File: src/rtl/prog_loader_pkg.sv
// ----------------------------------------------------------------------------
// prog_loader_pkg
// Shared CPU-side definitions used by the program loader: the default memory
// geometry (1024 bytes of 8 bits) and the loader state encoding.
// ----------------------------------------------------------------------------
package prog_loader_pkg;

  localparam int DEF_ADDR_WIDTH = 10;
  localparam int DEF_DATA_WIDTH = 8;

  typedef enum logic [2:0] {
    ST_IDLE,
    ST_LOAD,
    ST_FLUSH,
    ST_START,
    ST_RUN
  } state_e;

endpackage

File: src/rtl/prog_loader.sv
// ----------------------------------------------------------------------------
// prog_loader
// Streams a program image from a host into CPU memory, then starts the CPU
// and waits for it to halt.
//
// Ports
//   clk, rst_n     clock, asynchronous active-low reset
//   load_req       one-cycle load request (honoured in IDLE only)
//   base_addr      first memory address, captured with load_req
//   byte_cnt       bytes to load (0..2**MEMORY_ADDR_WIDTH), captured with load_req
//   abort          synchronous abort back to IDLE
//   s_data/s_valid/s_ready   host byte stream (valid/ready handshake)
//   cpu_halt       CPU has executed HALT
//   mem_addr/mem_dataout/mem_we   registered memory write port
//   bus_own        loader owns the memory bus (external mux select)
//   cpu_start      one-cycle CPU start pulse
//   busy           loader not idle
//   done           one-cycle pulse when the CPU halts after a load
//   checksum       modulo-2**MEMORY_DATA_WIDTH sum of accepted bytes
// ----------------------------------------------------------------------------
module prog_loader
  import prog_loader_pkg::*;
#(
  parameter int MEMORY_ADDR_WIDTH = DEF_ADDR_WIDTH,
  parameter int MEMORY_DATA_WIDTH = DEF_DATA_WIDTH
) (
  input  logic                         clk,
  input  logic                         rst_n,
  input  logic                         load_req,
  input  logic [MEMORY_ADDR_WIDTH-1:0] base_addr,
  input  logic [MEMORY_ADDR_WIDTH:0]   byte_cnt,
  input  logic                         abort,
  input  logic [MEMORY_DATA_WIDTH-1:0] s_data,
  input  logic                         s_valid,
  output logic                         s_ready,
  input  logic                         cpu_halt,
  output logic [MEMORY_ADDR_WIDTH-1:0] mem_addr,
  output logic [MEMORY_DATA_WIDTH-1:0] mem_dataout,
  output logic                         mem_we,
  output logic                         bus_own,
  output logic                         cpu_start,
  output logic                         busy,
  output logic                         done,
  output logic [MEMORY_DATA_WIDTH-1:0] checksum
);

  localparam logic [MEMORY_ADDR_WIDTH-1:0] ADDR_ONE = {{(MEMORY_ADDR_WIDTH-1){1'b0}}, 1'b1};
  localparam logic [MEMORY_ADDR_WIDTH:0]   CNT_ONE  = {{MEMORY_ADDR_WIDTH{1'b0}}, 1'b1};

  state_e                       state;
  logic [MEMORY_ADDR_WIDTH-1:0] wr_addr;    // address of the next accepted byte
  logic [MEMORY_ADDR_WIDTH:0]   remaining;  // bytes still to accept
  logic                         handshake;

  assign handshake = s_valid & s_ready;

  // NOTE: all state and outputs update with non-blocking assignments so every
  // register samples pre-edge values; blocking here would create ordering races.
  always_ff @(posedge clk or negedge rst_n) begin
    if (!rst_n) begin
      state       <= ST_IDLE;
      wr_addr     <= '0;
      remaining   <= '0;
      s_ready     <= 1'b0;
      mem_addr    <= '0;
      mem_dataout <= '0;
      mem_we      <= 1'b0;
      bus_own     <= 1'b0;
      cpu_start   <= 1'b0;
      busy        <= 1'b0;
      done        <= 1'b0;
      checksum    <= '0;
    end else begin
      // Strobes default low so each is a single-cycle pulse unless re-armed.
      mem_we    <= 1'b0;
      cpu_start <= 1'b0;
      done      <= 1'b0;

      if (abort) begin
        // Dropping mem_we via the default discards a same-cycle handshake.
        state   <= ST_IDLE;
        s_ready <= 1'b0;
        bus_own <= 1'b0;
        busy    <= 1'b0;
      end else begin
        case (state)
          ST_IDLE: begin
            if (load_req) begin
              wr_addr   <= base_addr;
              remaining <= byte_cnt;
              checksum  <= '0;
              busy      <= 1'b1;
              if (byte_cnt == '0) begin
                state     <= ST_START;
                cpu_start <= 1'b1;
              end else begin
                state   <= ST_LOAD;
                s_ready <= 1'b1;
                bus_own <= 1'b1;
              end
            end
          end

          ST_LOAD: begin
            if (handshake) begin
              mem_we      <= 1'b1;
              mem_addr    <= wr_addr;
              mem_dataout <= s_data;
              wr_addr     <= wr_addr + ADDR_ONE;  // wraps at the top of memory
              remaining   <= remaining - CNT_ONE;
              checksum    <= checksum + s_data;
              if (remaining == CNT_ONE) begin
                state   <= ST_FLUSH;
                s_ready <= 1'b0;
              end
            end
          end

          // The final write is on the bus during FLUSH; release it afterwards.
          ST_FLUSH: begin
            state     <= ST_START;
            bus_own   <= 1'b0;
            cpu_start <= 1'b1;
          end

          ST_START: state <= ST_RUN;

          ST_RUN: begin
            if (cpu_halt) begin
              state <= ST_IDLE;
              busy  <= 1'b0;
              done  <= 1'b1;
            end
          end

          default: begin
            state   <= ST_IDLE;
            s_ready <= 1'b0;
            bus_own <= 1'b0;
            busy    <= 1'b0;
          end
        endcase
      end
    end
  end

endmodule

File: config.mk
export PLATFORM = asap7
export DESIGN_NAME = prog_loader
export DESIGN_NICKNAME = d
export VERILOG_FILES = /design/src/rtl/prog_loader_pkg.sv /design/src/rtl/prog_loader.sv
export SDC_FILE = /design/constraint.sdc
export NUM_CORES = 1
export LEC_CHECK = 0
export BUFFER_PORTS_ARGS = -buffer_cell BUFx4_ASAP7_75t_R
export CAP_MARGIN = 20
export CORE_AREA = 2 2 9.6 17.2
export CORNER = TC
export DETAILED_ROUTE_END_ITERATION = 10
export DIE_AREA = 0 0 11.6 19.2
export GPL_ROUTABILITY_DRIVEN = 0
export PLACE_DENSITY_LB_ADDON = 0.25
export SKIP_LAST_GASP = 1
export SLEW_MARGIN = 10
export SYNTH_ARGS = -nofsm -noshare
export SYNTH_HDL_FRONTEND = slang
export SYNTH_SLANG_ARGS = --single-unit
File: constraint.sdc
# times in ps, capacitances in fF
create_clock -name clk -period 262 [get_ports clk]
set_input_delay 39.3 -clock clk [delete_from_list [all_inputs] [get_ports clk]]
set_output_delay 39.3 -clock clk [all_outputs]
set_load 5 [all_outputs]
# Yosys cells after proc, flatten, opt, wreduce, memory -nomap -nowiden
# Index checks and enable logic that the tools add are counted.
# totals
register_bits	56
inputBits	35
wordCells	82
# classes
addsub	3
n_reduce_logical	12
mux	38
eq_ne	15
bitwise	2
# ops
op	n
$mux W11	2
$pmux W11 S2	1
$mux W10	2
$pmux W10 S2	1
$mux W1	18
$mux W8	2
$pmux W8 S2	1
$mux W3	5
$ne A3 B3 Y1 const B	5
$pmux W3 S5	1
$eq A11 B1 Y1 const B	1
$logic_not A11 Y1	1
$sub A11 B1 Y11 const B	1
$add A10 B1 Y10 const B	1
$reduce_and A3 Y1	3
$reduce_or A3 Y1	3
$add A8 B8 Y8	1
$reduce_and A4 Y1	2
$eq A3 B2 Y1 const B	2
$ne A2 B1 Y1 const B	3
$pmux W1 S3	2
$reduce_and A5 Y1	1
$ne A2 B2 Y1 const B	2
$pmux W1 S2	2
7 further kinds	7

# Depth between registers and ports, before layout
# logic_depth
word_depth	5
ltp_mapped	10
mapped_depth_nobuf	10

# Worst setup path after synthesis
# OpenSTA, ideal clock, no wires.
# synth_path
path_type	register to register
startpoint	register checksum[1]
endpoint	register checksum[6]
path_slack_ps	-59.3
path_stages_with_launch	10
required_time_ps	242.1
synth_period_minus_slack_ps	321.3
setup_time_ps	19.9
arrival_ps	301.4
cell_sequence	DFFASRHQNx1 > INVx1 > FAx1 > INVx1 > MAJx2 > AO221x1 > NAND2x1 > XNOR2x2 > OAI21x1 > AO21x1
# synth_between
elab_chain_len	3
# synth_rtl
item	line_no	rtl
from (decl)	prog_loader.sv:44	output logic [MEMORY_DATA_WIDTH-1:0] checksum
from (signal assigned)	prog_loader.sv:111	checksum <= checksum + s_data;
$add A8 B8 Y8	prog_loader.sv:111	
$mux W8	prog_loader.sv:105	if (handshake) begin
$pmux W8 S2	prog_loader.sv:86	case (state)
# No other way between the ends. The select of a mux whose other input is x is not followed.
# A chain may end at the register's enable or synchronous reset.

# Final worst setup path
# layout_path
startpoint	register checksum[0]
endpoint	register checksum[6]
# The elaborated chain is that of the path after synthesis.

==> metrics.log <==
INFO  metric run_status = finished, violations left
INFO  metric failed_checks = setup timing
INFO  metric synth_seq_cells = 56
INFO  metric crit_path_max_incr_delay = 68 ps
INFO  metric final_layout_size_suffix_gt1_share = 38.6%
INFO  metric tightest_slew = 135 ps
INFO  metric cts.reportedPaths.clkPinSlew = 32 ps
INFO  metric worst_hold_path.num_cells = 3
INFO  metric crit_required = 307 ps
INFO  metric cts_made_buffers = 5
INFO  metric dr_total_vias = 4063
INFO  metric placed_cells_incl_taps = 628
INFO  metric synth.cell_area = 49.9 sq um
INFO  metric clk_path_buf_depth = 2
INFO  metric final_util = 61.0%
INFO  metric tritoncts_clock_tree = built
INFO  metric post_synth_inst_count = 369
INFO  metric synthDistinctLibCells = 40
INFO  metric crit-reg2reg-capture = checksum[6]
INFO  metric worstHoldPathType = in2reg
INFO  metric num_rows = 55
INFO  metric drv_slew = 0
INFO  metric timing.final.hold_violations = 0
INFO  metric grt_pass1_wl = 1.87 mm
INFO  metric max_cap_viol_count = 0
INFO  metric gr-total-overflow = 0
INFO  metric irDropWorstVdd = 0.00430 V
INFO  metric wl_per_cell = 1.79 um
INFO  metric root_buffer = BUFx4
INFO  metric layout_worst_path_cycle_share = 116%
INFO  metric path_buf_inv = 2
INFO  metric worst_r2r_startpoint = checksum[0]
INFO  metric initial_core_util = 44.7%
INFO  metric hold_start = byte_cnt[1]
INFO  metric die_height = 19.2 um
INFO  metric setup.worst_path.class = reg2reg
INFO  metric vias_per_cell = 6.23
INFO  metric final_layout_setup_total_negative_slack = -143 ps
INFO  metric synth.top_cell.area_share = 42.6%
INFO  metric final_antenna_net_count = 0
INFO  metric grt_start_max_net_pins = 57
INFO  metric critPathMaxFanout = 2
INFO  metric fp.coreArea = 111 sq um
INFO  metric htreeDepth = 2
INFO  metric clk_latency = 62 ps
INFO  metric hold-worst-slack = 1.76 ps
INFO  metric timing.critical_path.max_delay_family = flip-flops
INFO  metric cp_data_arrival_time = 350 ps
INFO  metric num_io_pins = 67
INFO  metric worstPathCellList = INVx2 > AND2x4 > FAx1 > INVx1 > MAJx2 > AO221x1 > NAND2x1 > XNOR2x2 > OAI21x1 > AO21x1
INFO  metric unrepaired_setup_endpoints_after_global_routing = yes
INFO  metric die_width = 11.6 um
INFO  metric detail_route.wirelength = 1.17 mm
INFO  metric min_delay_worst_endpoint = remaining[1]
INFO  metric max_freq = 3280 MHz
INFO  metric route.detailed.drc = 0
INFO  metric flow.area_growth_from_synthesis = 36.3%
INFO  metric post-route-worst-setup-slack = -42.5 ps
INFO  metric drt_first_iter_violations = 125
INFO  metric dp.final_hpwl = 889 um
INFO  metric power-per-cell-area = 21600 nW/um^2
INFO  metric dominantRegCellSynth = DFFASRHQNx1
INFO  metric post_synth_main_area_contributors = DFFASRHQNx1, AO21x1, AND3x1
INFO  metric post-route-min-period = 305 ps
INFO  metric worst_setup_path_start_kind = flip-flop
INFO  metric antenna-diode-count = 0
INFO  metric synth_warnings = 1
INFO  metric design.die.area = 223 sq um
INFO  metric cellLeakagePower = 53.1 nW
INFO  metric synth_sequential_area_ratio = 42.6%
INFO  metric netlist.top_cell.by_area = DFFASRHQNx1
INFO  metric synth_area_per_cell = 0.135 sq um
INFO  metric setup_viol_count_final = 7
INFO  metric crit_path_end_kind = flip-flop
INFO  metric io_buffers = 66
INFO  metric regToRegSetupSlack = -43 ps
INFO  metric layout.cells.non_filler = 652
INFO  metric grt_pass1_vias = 3996
INFO  metric detail_route.first_pass.iterations = 4
INFO  metric fin_nets = 577
INFO  metric crit_path_max_delay_cell_type = DFFASRHQNx1
INFO  metric cts_num_sinks = 56
INFO  metric grt_use_total = 6.34%
INFO  metric slew_headroom = 57.8%
INFO  metric synthArstFlopShare = 100%
INFO  metric fin_skew = 4.74 ps
INFO  metric reg2reg_depth = 10
[layout by cell type, fill, tap and decap left out, drive strengths merged]
cell type | Yosys | final
BUF | 19 | 135
INV | 61 | 63
DFFASRHQN | 56 | 56
TIEHI | 1 | 56
AO21 | 40 | 40
AND3 | 29 | 29
OA21 | 24 | 24
NAND2 | 22 | 22
AO22 | 12 | 12
NOR2 | 11 | 11
OR3 | 11 | 11
AND2 | 11 | 11
OAI21 | 8 | 8
AOI21 | 8 | 8
AO32 | 6 | 6
OA211 | 5 | 5
AND4 | 5 | 5
AND5 | 4 | 4
AOI22 | 4 | 4
OAI22 | 4 | 4
AO221 | 4 | 4
MAJ | 4 | 4
XNOR2 | 4 | 4
OR4 | 3 | 3
OR5 | 3 | 3
OR2 | 3 | 3
OA22 | 2 | 2
XOR2 | 2 | 2
NAND3 | 1 | 1
NOR3 | 1 | 1
FA | 1 | 1
[cell usage after synthesis, types with 5 or more instances]
library cell / count
NAND2x1: 21
OA211x2: 5
DFFASRHQNx1: 56
AOI21x1: 8
AO22x1: 12
OR3x1: 10
INVx2: 5
AND3x1: 29
OAI21x1: 8
OA21x2: 24
AO32x1: 6
INVx1: 54
BUFx2: 13
AND2x2: 9
NOR2x1: 11
AO21x1: 39
[layout make-up]
class,instances,area (sq um)
Tie cell,56,2.45
Clock buffer,6,0.714
Clock inverter,2,0.160
Multi-Input combinational cell,232,24.5
Inverter,61,2.84
Tap cell,110,3.21
Timing Repair Buffer,129,12.9
Fill cell,628,43.5
Sequential cell,56,21.2
[per-layer routing]
layer / wire length, um / vias up / global-route usage, %
M2: 367 / 2255 / 11.1
M6: 0 / 0 / 0
M3: 669 / 202 / 15.3
M5: 56 / 0 / 2.41
M1: - / 1558 / -
M7: 0 / - / 0
M4: 73 / 48 / 1.57
[logic make-up (layout without fill, tap and decap cells)]
| family | after synthesis | count (layout) | share of synthesized area [%] |
|---|---|---|---|
| AO/OA/AOI/OAI | 117 | 117 | 25.5 |
| AND/OR/NAND/NOR | 104 | 104 | 19.6 |
| buffers and inverters | 80 | 198 | 8.86 |
| flip-flops | 56 | 56 | 42.6 |
| XOR/XNOR | 6 | 6 | 1.93 |
| adder cells (fa/ha/maj) | 5 | 5 | 1.46 |
| other | 1 | 56 | 0.0877 |
[worst max-delay path by stage]
stage	slack [ps]	cells past startpoint	to	startpoint
global placement	-36	10	checksum[6]	checksum[0]
floorplan	-47	10	checksum[6]	checksum[0]
finish	-43	10	checksum[6]	checksum[0]
global route	-49	10	checksum[6]	checksum[0]
CTS	-39	10	checksum[6]	checksum[0]
detailed placement	-41	10	checksum[6]	checksum[0]
[state kept, by name, summed over array words and instances, names as in the netlist]
signal / count
remaining: 11
mem_addr: 10
wr_addr: 10
checksum: 8
mem_dataout: 8
state: 3
bus_own: 1
busy: 1
cpu_start: 1
done: 1
mem_we: 1
s_ready: 1
[metrics by stage]
stage               area, sq um  setup WS, ps  total power, mW
floorplan                  52.6         -47.3             1.03
global placement           65.3         -36.2             1.29
detailed placement         65.3         -40.7             1.30
CTS                        67.3         -38.6             1.46
global route               68.0         -49.1             1.52
finish                     68.0         -42.5             1.47
[timing repair]
item / in CTS / in global routing
pin swaps: 7 / 11
gates resized for setup: 2 / 9
endpoints found under the hold margin: 1 / 0
hold buffers: 1 / 0
setup endpoints to repair: 9 / 25
cloned: 1 / 1
setup buffers: 10 / 6
[worst reg2reg max path, delay by kind of cell (launching register included)]
kind | cells | stage delay [ps]
simple gates | 2 | 34
compound gates | 3 | 62
xor+xnor | 1 | 38
fa+ha+maj | 2 | 58
flops | 1 | 68
buf+inv | 2 | 29
[where the power goes]
part / internal, mW / leakage (nW) / switching [mW]
Sequential: 0.393 / 9.42 / 0.0679
Combinational: 0.431 / 42.6 / 0.440
Clock: 0.0544 / 1.08 / 0.0860
Total: 0.878 / 53.1 / 0.594
Power figures use the tool's default switching activity.
